==> src/rtl/mux_rr_arbiter.sv <==
// Round-robin owner of a 2:1 data mux: grants one requester at a time with a bounded burst,
// and registers the selected word with a valid strobe for the downstream stage.
module mux_rr_arbiter #(
  parameter int unsigned WIDTH     = 1,
  parameter int unsigned MAX_BURST = 8
) (
  input  logic             clk,
  input  logic             rst,
  input  logic             req0,
  input  logic             req1,
  input  logic [WIDTH-1:0] D0,
  input  logic [WIDTH-1:0] D1,
  output logic             gnt0,
  output logic             gnt1,
  output logic             Sel,
  output logic [WIDTH-1:0] out,
  output logic             valid
);

  typedef enum logic [1:0] {StIdle, StOwn0, StOwn1} state_e;

  localparam logic [7:0] BurstMax = 8'(MAX_BURST);

  state_e           state_q, state_d;
  logic [7:0]       cnt_q, cnt_d;
  logic             last_q, last_d;
  logic             sel_q, sel_d;
  logic             gnt0_q, gnt0_d;
  logic             gnt1_q, gnt1_d;
  logic             valid_q, valid_d;
  logic [WIDTH-1:0] out_q, out_d;
  logic             xfer;
  logic             burst_done;

  always_comb begin
    xfer       = ((state_q == StOwn0) && req0) || ((state_q == StOwn1) && req1);
    burst_done = (cnt_q + 8'd1) == BurstMax;
    state_d    = state_q;
    cnt_d      = xfer ? cnt_q + 8'd1 : cnt_q;
    last_d     = last_q;

    case (state_q)
      StIdle: begin
        if (req0 && (!req1 || last_q)) state_d = StOwn0;
        else if (req1)                 state_d = StOwn1;
      end
      StOwn0: begin
        if (!req0)          state_d = req1 ? StOwn1 : StIdle;
        else if (burst_done) begin
          // No one waiting: keep the path but start a fresh burst.
          if (req1) state_d = StOwn1;
          else      cnt_d   = '0;
        end
      end
      StOwn1: begin
        if (!req1)          state_d = req0 ? StOwn0 : StIdle;
        else if (burst_done) begin
          if (req0) state_d = StOwn0;
          else      cnt_d   = '0;
        end
      end
      default: state_d = StIdle;
    endcase

    if (state_d != state_q) begin
      cnt_d = '0;
      if (state_d == StOwn0) last_d = 1'b0;
      if (state_d == StOwn1) last_d = 1'b1;
    end

    // Select follows the owner and holds through idle periods.
    case (state_d)
      StOwn0:  sel_d = 1'b0;
      StOwn1:  sel_d = 1'b1;
      default: sel_d = sel_q;
    endcase

    gnt0_d  = (state_d == StOwn0);
    gnt1_d  = (state_d == StOwn1);
    valid_d = xfer;
    out_d   = xfer ? (sel_q ? D1 : D0) : out_q;
  end

  always_ff @(posedge clk) begin
    if (rst) begin
      state_q <= StIdle;
      cnt_q   <= '0;
      last_q  <= 1'b1;
      sel_q   <= 1'b0;
      gnt0_q  <= 1'b0;
      gnt1_q  <= 1'b0;
      valid_q <= 1'b0;
      out_q   <= '0;
    end else begin
      state_q <= state_d;
      cnt_q   <= cnt_d;
      last_q  <= last_d;
      sel_q   <= sel_d;
      gnt0_q  <= gnt0_d;
      gnt1_q  <= gnt1_d;
      valid_q <= valid_d;
      out_q   <= out_d;
    end
  end

  assign gnt0  = gnt0_q;
  assign gnt1  = gnt1_q;
  assign Sel   = sel_q;
  assign valid = valid_q;
  assign out   = out_q;

endmodule

==> config.mk <==
export PLATFORM = asap7
export DESIGN_NAME = mux_rr_arbiter
export DESIGN_NICKNAME = d
export VERILOG_FILES = /design/src/rtl/mux_rr_arbiter.sv
export SDC_FILE = /design/constraint.sdc
export NUM_CORES = 1
export LEC_CHECK = 0
export ABC_AREA = 1
export BUFFER_PORTS_ARGS = -buffer_cell BUFx2_ASAP7_75t_R
export CORE_UTILIZATION = 45
export CORNER = WC
export CTS_BUF_LIST = BUFx16f_ASAP7_75t_R
export CTS_CLUSTER_DIAMETER = 40
export DETAILED_ROUTE_END_ITERATION = 10
export PLACE_DENSITY = 0.78
export SETUP_SLACK_MARGIN = 10.0
export SYNTH_ARGS = -nofsm -noshare
export SYNTH_HDL_FRONTEND = slang
export SYNTH_SLANG_ARGS = --single-unit
==> constraint.sdc <==
# times in ps, capacitances in fF
create_clock -name clk -period 430 [get_ports clk]
set_input_delay 64.5 -clock clk [delete_from_list [all_inputs] [get_ports clk]]
set_output_delay 64.5 -clock clk [all_outputs]
set_load 5 [all_outputs]
## Word-level counts from Yosys, hierarchy flattened

Cells that the tools add are included.

| cells by class | value |
|---|---|
| add/sub/neg operators | 1 |
| multiply operators | 0 |
| div/mod/pow operators | 0 |
| magnitude comparators | 0 |
| eq/ne operators | 6 |
| shifts and indexed selects | 0 |
| muxes and demuxes | 22 |
| bitwise gates (word level) | 0 |
| reduce and logical (&&, ||, !) cells | 10 |

Operators by type and width:

| operator | number |
|---|---|
| $mux W8 | 7 |
| $mux W2 | 8 |
| $pmux W8 S2 | 1 |
| $add A8 B1 Y8 const B | 1 |
| $eq A8 B4 Y1 const B | 1 |
| $pmux W2 S3 | 1 |
| $eq A2 B1 Y1 const B | 2 |
| $eq A2 B2 Y1 const B | 2 |
| $mux W1 | 4 |
| $logic_and A1 B1 Y1 | 3 |
| $logic_not A2 Y1 | 1 |
| $logic_or A1 B1 Y1 | 2 |
| $ne A2 B2 Y1 | 1 |
| $pmux W1 S2 | 1 |
| $reduce_and A2 Y1 | 1 |
| $reduce_bool A2 Y1 | 1 |
| $reduce_or A2 Y1 | 1 |
| $logic_not A1 Y1 | 1 |

| storage, ports and cells | value |
|---|---|
| bits in registers | 16 |
| bits in latches | 0 |
| bits in writable memories | 0 |
| ROM bits | 0 |
| word-level logic and storage cells | 47 |
| memories kept | 0 |

## Depth between registers and ports, before layout

Gate-level depths: netlist (run 1).

| depth | value |
|---|---|
| depth after elaboration | 8 |
| depth in mapped cells | 13 |
| gate-level depth less buffers | 12 |

## Least setup slack after synthesis (run 1)

No wires, ideal clock.

| timing path | value |
|---|---|
| path type | reg-to-reg |
| start point | reg cnt_q[4] |
| end point | reg cnt_q[0] |
| setup time | 30.0 ps |
| arrival | 421.6 ps |
| data required time | 400.0 ps |
| path slack | -21.5 ps |
| stages on the path, launching flop included | 11 |
| buffers on the path | 1 |
| period minus slack after synthesis | 451.5 ps |
| cell sequence | DFFHQNx1 -> NOR2x2 -> NAND2x2 -> NOR2x2 -> XOR2x2 -> NAND2x1 -> OAI21x1 -> AOI211x1 -> OAI21x1 -> BUFx12f -> NOR3x2 |

| on the way | value |
|---|---|
| cells in the longest elaborated chain, start to end | 7 |

RTL lines:

| element | line | RTL |
|---|---|---|
| start, declared | 25 | `logic [7:0] cnt_q, cnt_d;` |
| start signal, assigned | 96 | `cnt_q <= cnt_d;` |
| $add A8 B1 Y8 * | 37 | `burst_done = (cnt_q + 8'd1) == BurstMax;` |
| $eq A8 B4 Y1 * | 37 |  |
| $mux W2 (on tied branches) | 57, 49 |  |
| $mux W2 (on tied branches) | 56, 48 |  |
| $pmux W2 S3 | 42 | `case (state_q)` |
| $ne A2 B2 Y1 | 65 | `if (state_d != state_q) begin` |
| $reduce_or A2 Y1 (no line) | - |  |

Mark *: on every way between the ends. The rest lies on a longest branch, timed or not.
A chain may end at the register's enable or synchronous reset.

## Final worst setup path (run 1)

| timing path | value |
|---|---|
| start point | reg cnt_q[0] |
| end point | reg cnt_q[7] |

| on the way | value |
|---|---|
| cells in the longest elaborated chain, start to end | 7 |

RTL lines:

| element | line |
|---|---|
| $add A8 B1 Y8 * | 37, 39 |
| $eq A8 B4 Y1 | 37 |
| $mux W2 (on tied branches) | 57, 49 |
| $mux W2 (on tied branches) | 56, 48 |
| $pmux W2 S3 | 42 |
| $ne A2 B2 Y1 | 65 |
| $reduce_or A2 Y1 (no line) | - |

Marks and branches as above.

==> results of run 1 <==
==> worst max-delay path by stage <==
stage,from,end,cells after the start
floorplan,cnt_q[4]$_SDFF_PP0_,cnt_q[0]$_SDFF_PP0_,10
global placement,cnt_q[0]$_SDFF_PP0_,cnt_q[1]$_SDFF_PP0_,11
detailed placement,cnt_q[0]$_SDFF_PP0_,Sel$_SDFFE_PP0P_,12
CTS,cnt_q[0]$_SDFF_PP0_,cnt_q[7]$_SDFF_PP0_,11
global route,cnt_q[0]$_SDFF_PP0_,cnt_q[7]$_SDFF_PP0_,10
finish,cnt_q[0]$_SDFF_PP0_,cnt_q[7]$_SDFF_PP0_,11
==> metal layers <==
layer | global-route usage | vias to the layer above
M6 | 0 | 0
M1 | - | 443
M2 | 0.120 | 540
M3 | 0.105 | 43
M4 | 0.0116 | 8
M7 | 0 | -
M5 | 0.0290 | 0
==> cells by family after synthesis <==
| logic type | synth area share |
|---|---|
| buf+inv | 0.106 |
| simple gates | 0.406 |
| xor+xnor | 0.0604 |
| flops | 0.256 |
| compound gates | 0.171 |
==> per-stage QoR <==
| step | std cells | total power, uW | setup TNS (ps) | hold slack [ps] |
|---|---|---|---|---|
| 6_report | 200 | 117 | -155 | 80.2 |
| 5_1_grt | 200 | 120 | -366 | 83.7 |
| 4_1_cts | 199 | 118 | -164 | 78.3 |
| 3_5_place_dp | 194 | 67.3 | -217 | 82.6 |
| 3_3_place_gp | 194 | 67.0 | -124 | 81.6 |
| 2_1_floorplan | 119 | 61.3 | -157 | 77.5 |
==> state kept, by name (all words and copies together) (netlist names) <==
name and flops:
valid 1, out 1, last_q 1, Sel 1
gnt1 1, cnt_q 8, gnt0 1
==> worst register-to-register path, delay by kind of cell, from the launching register on <==
| family | cells | stage delay (ps) |
|---|---|---|
| compound gates | 2 | 46 |
| simple gates | 7 | 179 |
| flops | 1 | 90 |
| buf+inv | 1 | 47 |
| xor+xnor | 1 | 66 |
==> cell type report <==
class / instances / area [um2] / share of cell area
inverters: 23 / 1.04 / 0.0499
repair buffers: 41 / 3.22 / 0.155
multi-input cells: 77 / 10.2 / 0.492
flip-flops and latches: 14 / 4.08 / 0.197
clock buffers: 3 / 0.962 / 0.0464
well taps: 42 / 1.22 / 0.0591
==> timing repair <==
action                                  in CTS  in global routing
endpoints found under the setup margin      12                 12
setup buffers                                2                  1
resized for setup                            5                  1
pin swaps                                    5                  6
hold buffers                                 0                  0
==> where the power goes <==
group	total, uW	switching [uW]	internal, uW
Sequential	35.0	1.42	33.5
Clock	49.8	12.2	37.6
Combinational	32.5	18.6	13.7
==> placed cells by master, fill, tap and decap left out, types with 2 or more instances in the layout <==
master and count:
NOR2x1 9, NOR2x2 4, AND2x2 5, INVx1 21, BUFx2 33, BUFx16f 3
BUFx3 6, OAI21x1 7, AO21x1 4, BUFx6f 2, NAND2x2 4, INVx2 2
DFFHQNx1 14, AOI21x1 7, XNOR2x2 2, NOR3x2 8, AND3x1 6, NAND2x1 7
XOR2x2 4, OA21x2 2
==> summary.md, run 1 <==
| Metric | Value |
|---|---|
| Status | `complete, but fails checks` |
| Failing checks | `setup timing` |
| Yosys top cell area share | `0.256` |
| Critical path launch point type | `flip-flop` |
| CP Cell Sequence | `NOR2x2 > NAND2x2 > NOR2x2 > XOR2x2 > NAND3x2 > NAND2x1 > NAND2x2 > AOI21x1 > OAI21x1 > BUFx6f > NOR3x2` |
| RSZ-0062 raised after global routing | `yes` |
| Max Freq | `2220 MHz` |
| Synth-to-layout area growth | `30.2%` |
| Clock Tree Buf Depth | `2` |
| Syn Inst Count | `between 100 and 150` |
| CP top delay family | `simple AND/OR/NAND/NOR gates` |
| Io pins | `11` |
| Rel. slew slack | `0.478` |
| Die W | `7.95 um` |
| Post-synth net total | `approximately 130` |
| Final Hold Vio Count | `0` |
| Worst-path fanout max | `6` |
| Die Y | `7.95 um` |
| Unique cell type count in the Yosys netlist | `28` |
| Gr usage total | `0.0540` |
| Core area | `33.4 um2` |
| First-pass GRT wire length | `419 um` |
| Clock Skew | `1.44 ps` |
| DRC viols | `0` |
| Syn Area/Cell | `0.134 um2` |
| Min-Delay Endpoint | `last_q$_SDFFE_PP1P_` |
| Routed WL | `239 um` |
| Final instance area | `~21 um2` |
| Async SR Flop Fraction | `0` |
| Vias | `between 1000 and 1500` |
| DR top layer | `M5` |
| Part of the cycle the worst path needs | `1.05` |
| Wire length on M2 | `96 um` |
| Placed Area | `slightly below 20 um2` |
| Clk sinks | `14` |
| Hold/Removal Path Class | `input port to flip-flop` |
| Fin nets | `166` |
| FILL cells | `between 150 and 200` |
| Pwr dens | `5660 mW/mm2` |
| Final Util | `0.621` |
| Post-DP HPWL | `197 um` |
| Initial Util | `0.477` |
| Crit path DAT | `475 ps` |
| Top post-synthesis cells by count | `INVx1 (22), DFFHQNx1 (14), NOR2x1 (9)` |
| Crit end category | `flip-flop` |
| Dpl ws | `-22.9 ps` |
| CTS tree | `built` |
| # port buffers | `10` |
| Routed wl M4 | `14 um` |
| VDD IR max | `0.00430 V` |
| Setup slack after layout | `-20.5 ps` |
| Vias in the first global route | `~1000` |
| Routed wl M3 | `116 um` |
| GRT overflow | `0` |
| Mapped Area | `15.9 um2` |
| Worst Reg-to-Reg Cells | `11` |
| Die ar. | `63.2 um2` |
| Crit Reg-Reg Endpoint | `cnt_q[7]$_SDFF_PP0_` |
| Routed length per instance | `1.20 um` |
| Largest net degree at the start of global routing | `13` |
| Worst-Margin Slew | `167 ps` |
| Vias per inst | `5.17` |
| Cell with the most instances after synthesis | `INVx1` |
| Fraction of layout cells with a size suffix above 1 | `0.506` |
| Diode count | `0` |
| Buf/Inv on CP | `1` |
| Worst stage delay on the critical path | `90 ps` |
| Initial DRT Pass Iterations | `3` |
| H-tree levels | `1` |
| MaxCap Viol Count | `0` |
| TritonCTS buffer count | `3` |
| Setup Viol. Count Final | `10` |
| Min Clock Period, post-route | `450 ps` |
| Pins over their slew limit | `0` |
| Placer's final routability congestion estimate | `0.513` |
| Leak | `0.265 uW` |
| Starting DRT DRC Count | `5` |
| Min-delay src | `req0` |
| R2R Setup Slk | `-20 ps` |
| Reg2reg start | `cnt_q[0]$_SDFF_PP0_` |
| Data required, critical path | `455 ps` |
| Post-synthesis register bit count | `14` |
| Synth warnings | `1` |
| Ranking of synthesized cells by area | `DFFHQNx1 (26%), NOR3x2 (15%), INVx1 (6.0%), AOI21x1 (5.1%), OAI21x1 (5.1%)` |
| Row cnt | `21` |
| Area leader, netlist | `DFFHQNx1` |
| Root Driver | `BUFx16f` |
| Number of routed nets with antenna violations | `0` |
| Setup CP Type | `flip-flop to flip-flop` |
| Top_reg_cell synth | `DFFHQNx1` |
| Cell count of the worst hold path | `4` |
| Worst skew pair latency | `49 ps` |
| Register area share after synthesis | `0.256` |
| Clk slew on worst S/H paths | `12 ps` |
| Worst path slowest cell | `DFFHQNx1` |
(Power assumes the default switching activity.)
==> run 2: changes to the inputs <==
--- a/config.mk
+++ b/config.mk
@@ -13,7 +13,9 @@
 export CTS_CLUSTER_DIAMETER = 40
 export DETAILED_ROUTE_END_ITERATION = 10
 export PLACE_DENSITY = 0.78
+export REMOVE_ABC_BUFFERS = 1
 export SETUP_SLACK_MARGIN = 10.0
+export SKIP_LAST_GASP = 1
 export SYNTH_ARGS = -nofsm -noshare
 export SYNTH_HDL_FRONTEND = slang
 export SYNTH_SLANG_ARGS = --single-unit
==> run 2 against run 1 <==
Critical path type unchanged. Flip-flop and latch count did not move. Clock skew up 0.084 ps. Sequential share of layout area grew 0.47 points. Via count grew 3.7%. Largest cell class unchanged. Design area decreased by 2.3%. The run still ends with setup timing unresolved. Critical endpoint is now cnt_q[4]$_SDFF_PP0_. Wire length grew 2.9%. Largest power group unchanged.
==> summary.md, run 2 (same netlist as run 1, synthesis figures left out) <==
| Metric | Value |
|---|---|
| Dpl ws | `-22.1 ps (+0.792 ps)` |
| Number of routed nets with antenna violations | `0 (unchanged)` |
| Max Freq | `2210 MHz (-0.48%)` |
| Crit. Startpoint | `cnt_q[0]$_SDFF_PP0_` |
| Biggest register | `cnt_q` |
| Row cnt | `21 (unchanged)` |
| Routed wl M3 | `126 um (+8.6%)` |
| Worst skew pair latency | `49 ps (about the same)` |
| Fin nets | `160 (-3.6%)` |
| Largest register FFs | `8 (unchanged)` |
| Die W | `7.95 um (unchanged)` |
| Status | `complete, but fails checks` |
| Leak | `0.253 uW (-4.6%)` |
| Pins over their slew limit | `0 (unchanged)` |
| Worst-Margin Slew | `168 ps (+0.833 ps)` |
| # port buffers | `10 (unchanged)` |
| Setup Viol. Count Final | `10 (unchanged)` |
| Initial DRT Pass Iterations | `2 (-1)` |
| GRT overflow | `0 (unchanged)` |
| Synth-to-layout area growth | `27.2%` |
| Total Power | `117 uW (-0.66%)` |
| Setup slack after layout | `-22.6 ps (-2.18 ps)` |
| Vias | `1072 (+3.7%)` |
| Worst setup endpoint | `cnt_q[4]$_SDFF_PP0_` |
| Core area | `33.4 um2 (unchanged)` |
| Data required, critical path | `457 ps (+2 ps)` |
| Crit Reg-Reg Endpoint | `cnt_q[4]$_SDFF_PP0_` |
| Largest net degree at the start of global routing | `13 (unchanged)` |
| Io pins | `11 (unchanged)` |
| Routed WL | `246 um (+2.9%)` |
| Initial Util | `0.477 (unchanged)` |
| Pwr dens | `5760 mW/mm2 (+1.7%)` |
| First-pass GRT wire length | `421 um (+0.48%)` |
| Die Y | `7.95 um (unchanged)` |
| Routed wl M4 | `15 um (+7.1%)` |
| Root Driver | `BUFx16f` |
| # hold bufs at CTS | `0 (unchanged)` |
| Wire length on M2 | `95 um (-1.0%)` |
| DRC viols | `0 (unchanged)` |
| Setup CP Type | `flip-flop to flip-flop` |
| Commonest non-fill, non-tap cell in the layout | `BUFx2` |
| Reg2reg start | `cnt_q[0]$_SDFF_PP0_` |
| Diode count | `0 (unchanged)` |
| Vias per inst | `5.50 (+6.3%)` |
| RSZ-0062 raised after global routing | `yes` |
| Failing checks | `setup timing` |
| Routed length per instance | `1.26 um (+5.6%)` |
| Fraction of layout cells with a size suffix above 1 | `0.484 (-0.0227)` |
| Min-delay src | `req0` |
| Placer's final routability congestion estimate | `0.504 (-1.7%)` |
| Starting DRT DRC Count | `9 (+4)` |
| Crit end category | `flip-flop` |
| H-tree levels | `1 (unchanged)` |
| Clk slew on worst S/H paths | `13 ps (about the same)` |
| Worst-path fanout max | `8 (+2)` |
| Final Hold Vio Count | `0 (unchanged)` |
| Rel. slew slack | `0.476 (-0.00260)` |
| Most frequent cells in the layout | `BUFx2 (33), INVx1 (22), DFFHQNx1 (14)` |
| Clock Skew | `1.53 ps (+0.0835 ps)` |
| CTS tree | `built` |
| VDD IR max | `0.00359 V (-16%)` |
| Post-DP HPWL | `203 um (+3.2%)` |
| Vias in the first global route | `1014 (-2.7%)` |
| Crit path DAT | `479 ps (+4 ps)` |
| Worst hold slack | `76.2 ps (-4.04 ps)` |
| Clock Tree Buf Depth | `2 (unchanged)` |
| FILL cells | `150 (-4.5%)` |
| Die ar. | `63.2 um2 (unchanged)` |
| Critical path launch point type | `flip-flop` |
| R2R Setup Slk | `-23 ps (-2 ps)` |
| Gr usage total | `0.0544 (+0.000340)` |
| Hold/Removal Path Class | `input port to flip-flop` |
| MaxCap Viol Count | `0 (unchanged)` |
| Part of the cycle the worst path needs | `1.05 (+0.00506)` |
| Clk sinks | `14 (unchanged)` |
| Worst Reg-to-Reg Cells | `11 (unchanged)` |
| Min Clock Period, post-route | `453 ps (+2.18 ps)` |
| TritonCTS buffer count | `3 (unchanged)` |
run 2: cell count changes in the layout (fill, tap and decap cells not counted):
cell	change
INVx1	+1
BUFx6f	-2
BUFx10	+1
BUFx3	-5
run 2: critical path, stage by stage (launching register included):
cell and delay, ps:
DFFHQNx1 87, NOR2x2 33, NAND2x2 28, NOR2x2 27, XOR2x2 67, NAND3x2 22
NAND2x1 30, NAND2x2 20, AOI21x1 20, OAI21x1 20, BUFx10 49, NOR3x2 18
run 2: how the worst min path moves through the flow:
stage	endpoint	slack [ps]	cells after the start
2_1_floorplan	gnt1$_SDFF_PP0_	59	1
3_3_place_gp	last_q$_SDFFE_PP1P_	82	1
3_5_place_dp	last_q$_SDFFE_PP1P_	81	1
4_1_cts	gnt0$_SDFF_PP0_	76	3
5_1_grt	gnt0$_SDFF_PP0_	80	3
6_report	gnt0$_SDFF_PP0_	76	3
run 2: metrics by stage:
step | cell area [um2] | cells | util | setup TNS [ps]
after floorplan | 15.3 | 114 | - | -872
after global placement | 18.9 | 188 | 0.566 | -121
after detailed placement | 18.9 | 188 | 0.566 | -202
after CTS | 20.1 | 193 | 0.602 | -183
after global routing | 20.3 | 195 | 0.607 | -378
final | 20.3 | 195 | 0.607 | -191
run 2: repair_timing:
| action | in CTS | in global routing |
|---|---|---|
| gates resized for setup | 2 | 0 |
| pin swaps | 1 | 2 |
| setup endpoints to repair | 10 | 12 |
| hold endpoints to repair | 0 | 0 |
| setup buffers | 1 | 2 |
| gates cloned | 0 | 0 |
run 2: power by group:
part | switching, uW | internal [uW] | total, uW
registers | 1.33 | 33.5 | 34.9
clock network | 12.9 | 38.1 | 51.0
logic | 18.3 | 12.2 | 30.6
total | 32.6 | 83.7 | 117
run 2: routing by layer:
metal,GRT usage,vias up,share of wire
M7,0,-,0
M6,0,0,0
M5,0.0227,0,0.033
M4,0.0191,10,0.061
M3,0.111,47,0.51
M2,0.113,583,0.39
M1,-,432,-
run 2: cell type report:
| type | count | area [um2] | share of cell area |
|---|---|---|---|
| clock buffers | 3 | 0.962 | 0.0475 |
| clock inverters | 1 | 0.0583 | 0.00288 |
| inverters | 23 | 1.02 | 0.0504 |
| multi-input cells | 77 | 10.2 | 0.504 |
| flip-flops and latches | 14 | 4.08 | 0.202 |
| well taps | 42 | 1.22 | 0.0605 |
| repair buffers | 35 | 2.70 | 0.133 |
==> run 3: changes to the inputs <==
--- a/config.mk
+++ b/config.mk
@@ -13,7 +13,6 @@
 export CTS_CLUSTER_DIAMETER = 40
 export DETAILED_ROUTE_END_ITERATION = 10
 export PLACE_DENSITY = 0.78
-export REMOVE_ABC_BUFFERS = 1
 export SETUP_SLACK_MARGIN = 10.0
 export SKIP_LAST_GASP = 1
 export SYNTH_ARGS = -nofsm -noshare
==> run 3 against run 2 <==
The run still ends with setup timing unresolved. Critical path type unchanged. First-iteration DRC count fell by 44%. Flip-flop and latch count unchanged. Critical path depth did not move.
==> summary.md, run 3 (same netlist as run 1, synthesis figures left out) <==
| Metric | Value |
|---|---|
| Synth-to-layout area growth | `30.1%` |
| Commonest non-fill, non-tap cell in the layout | `BUFx2` |
| Setup CP Type | `flip-flop to flip-flop` |
| Die ar. | `63.2 um2 (unchanged)` |
| Largest register FFs | `8 (unchanged)` |
| Crit end category | `flip-flop` |
| Crit path DAT | `476 ps (-3 ps)` |
| Sequential Power Share | `0.298 (about the same)` |
| # hold bufs at CTS | `0 (unchanged)` |
| Worst stage delay on the critical path | `90 ps (+3 ps)` |
| Clock Skew | `1.67 ps (+0.150 ps)` |
| Setup slack after layout | `-20.8 ps (+1.80 ps)` |
| Largest net degree at the start of global routing | `13 (unchanged)` |
| R2R Setup Slk | `-21 ps (+2 ps)` |
| Worst-path fanout max | `6 (-2)` |
| Initial Util | `0.477 (unchanged)` |
| CP Cell Sequence | `NOR2x2 > NAND2x2 > NOR2x2 > XOR2x2 > NAND3x2 > NAND2x1 > NAND2x2 > AOI21x1 > OAI21x1 > BUFx6f > NOR3x2` |
| Worst-Margin Slew | `168 ps (+0.357 ps)` |
| Starting DRT DRC Count | `5 (-4)` |
| RSZ-0062 raised after global routing | `yes` |
| FILL cells | `157 (+4.7%)` |
| Worst path slowest cell | `DFFHQNx1` |
| Clk slew on worst S/H paths | `12 ps (about the same)` |
| Final Hold Vio Count | `0 (unchanged)` |
| Vias per inst | `5.13 (-6.7%)` |
| Routed WL | `240 um (-2.4%)` |
| Reg2reg start | `cnt_q[0]$_SDFF_PP0_` |
| Multi-input logic area | `10.2 um2 (unchanged)` |
| Clock power frac | `0.425 (-0.013)` |
| H-tree levels | `1 (unchanged)` |
| Worst skew pair latency | `49 ps (about the same)` |
| Biggest register | `cnt_q` |
| Cell count of the worst hold path | `4 (+1)` |
| Fin nets | `166 (+3.8%)` |
| Fraction of layout cells with a size suffix above 1 | `0.506 (+0.0227)` |
| Critical path launch point type | `flip-flop` |
| CP top delay family | `simple AND/OR/NAND/NOR gates` |
| Routed wl M3 | `117 um (-7.1%)` |
| Psw | `32.2 uW (-0.97%)` |
| Rel. slew slack | `0.475 (-0.00111)` |
| Comb power frac | `0.276 (+0.013)` |
| Status | `complete, but fails checks` |
| Setup Viol. Count Final | `11 (+1)` |
| Pins over their slew limit | `0 (unchanged)` |
| Row cnt | `21 (unchanged)` |
| Pint | `84.7 uW (+1.1%)` |
| Net Sw Frac | `0.275 (-0.00425)` |
| Initial DRT Pass Iterations | `2 (unchanged)` |
| Placed Cells | `194 (+3.2%)` |
| Root Driver | `BUFx16f` |
| Routed length per instance | `1.20 um (-4.9%)` |
| DRC viols | `0 (unchanged)` |
| Data required, critical path | `455 ps (about the same)` |
| Pwr dens | `5660 mW/mm2 (-1.7%)` |
| TritonCTS buffer count | `3 (unchanged)` |
| Failing checks | `setup timing` |
| Leak | `0.264 uW (+4.6%)` |
| Vias | `1026 (-4.3%)` |
| MaxCap Viol Count | `0 (unchanged)` |
| # port buffers | `10 (unchanged)` |
| Diode count | `0 (unchanged)` |
| Buf/Inv on CP | `1 (unchanged)` |
| Most frequent cells in the layout | `BUFx2 (34), INVx1 (21), DFFHQNx1 (14)` |
| Core area | `33.4 um2 (unchanged)` |
| GRT overflow | `0 (unchanged)` |
| Post-DP HPWL | `197 um (-3.1%)` |
| Placer's final routability congestion estimate | `0.513 (+1.8%)` |
| Die Y | `7.95 um (unchanged)` |
| Worst hold slack | `80.3 ps (+4.13 ps)` |
| First-pass GRT wire length | `419 um (-0.48%)` |
| Max Freq | `2220 MHz (+0.40%)` |
| Min-delay src | `req0` |
| Clock Tree Buf Depth | `2 (unchanged)` |
| Vias in the first global route | `1042 (+2.8%)` |
| Clk sinks | `14 (unchanged)` |
| Seq. cell area | `4.08 um2 (unchanged)` |
| Wire length on M2 | `99 um (+4.2%)` |
| Gr usage total | `0.0540 (-0.000340)` |
| Number of routed nets with antenna violations | `0 (unchanged)` |
| Worst Reg-to-Reg Cells | `11 (unchanged)` |
| Die W | `7.95 um (unchanged)` |
| Hold/Removal Path Class | `input port to flip-flop` |
| Crit Reg-Reg Endpoint | `cnt_q[7]$_SDFF_PP0_` |
| Io pins | `11 (unchanged)` |
| Finished Layout Cells | `200 (+2.6%)` |
| Routed wl M4 | `13 um (-13%)` |
| Min-Delay Endpoint | `last_q$_SDFFE_PP1P_` |
| Part of the cycle the worst path needs | `1.05 (-0.00419)` |
| CTS tree | `built` |
| Min Clock Period, post-route | `451 ps (-1.80 ps)` |
| VDD IR max | `0.00430 V (+20%)` |
## run 3: changes by cell type in the layout (fill, tap and decap cells not counted)
cell	previous run	this run
BUFx2	33	34
BUFx3	1	5
BUFx6f	0	2
INVx1	22	21
BUFx10	1	0
## run 3: per-layer routing
metal / part of all wire / track usage / vias up
M1: - / - / 443
M2: 0.41 / 0.120 / 538
M3: 0.49 / 0.105 / 36
M4: 0.054 / 0.0116 / 9
M5: 0.042 / 0.0290 / 0
M6: 0 / 0 / 0
M7: 0 / 0 / -
## run 3: repair_timing
item                                    CTS  global route
pin swaps                                 5             6
endpoints found under the setup margin   12            12
setup buffers                             2             1
gates resized for setup                   4             1
endpoints found under the hold margin     0             0
gates cloned                              0             0
## run 3: per-stage QoR
| stage | total power, uW | setup TNS (ps) | setup slack, ps | util | instance area, um2 |
|---|---|---|---|---|---|
| detailed placement | 67.3 | -217 | -22.9 | 0.581 | 19.4 |
| CTS | 118 | -165 | -21.6 | 0.618 | 20.6 |
| floorplan | 61.3 | -157 | -19.6 | - | 15.9 |
| global placement | 67.0 | -124 | -14.5 | 0.581 | 19.4 |
| global route | 120 | -367 | -39.7 | 0.621 | 20.7 |
| finish | 117 | -161 | -20.8 | 0.621 | 20.7 |
## run 3: tightest hold or removal path: cells and delay by family
family,cells,cell delay (ps)
AND/OR/NAND/NOR,1,20
buffers and inverters,1,34
AO/OA/AOI/OAI,2,28
## run 3: worst max path at each step
| stage | from | end | slack, ps | depth (start not counted) |
|---|---|---|---|---|
| after floorplan | cnt_q[4]$_SDFF_PP0_ | cnt_q[0]$_SDFF_PP0_ | -20 | 10 |
| after global placement | cnt_q[0]$_SDFF_PP0_ | cnt_q[1]$_SDFF_PP0_ | -15 | 11 |
| after detailed placement | cnt_q[0]$_SDFF_PP0_ | Sel$_SDFFE_PP0P_ | -23 | 12 |
| after CTS | cnt_q[0]$_SDFF_PP0_ | cnt_q[7]$_SDFF_PP0_ | -22 | 11 |
| after global routing | cnt_q[0]$_SDFF_PP0_ | cnt_q[7]$_SDFF_PP0_ | -40 | 10 |
| final | cnt_q[0]$_SDFF_PP0_ | cnt_q[7]$_SDFF_PP0_ | -21 | 11 |
## run 3: area by class of cell
| cell class | count | share of cell area |
|---|---|---|
| Clock buffer | 3 | 0.0464 |
| Inverter | 23 | 0.0500 |
| Multi-Input combinational cell | 77 | 0.493 |
| Sequential cell | 14 | 0.197 |
| Tap cell | 42 | 0.0591 |
| Timing Repair Buffer | 41 | 0.155 |
## run 3: power by group through the flow
stage / logic (uW) / clock network [uW] / registers [uW]
3_3_place_gp: 31.5 / 0 / 35.5
2_1_floorplan: 25.8 / 0 / 35.5
6_report: 32.4 / 49.9 / 35.0
3_5_place_dp: 31.7 / 0 / 35.6
4_1_cts: 32.5 / 50.4 / 34.9
5_1_grt: 33.9 / 51.2 / 35.1
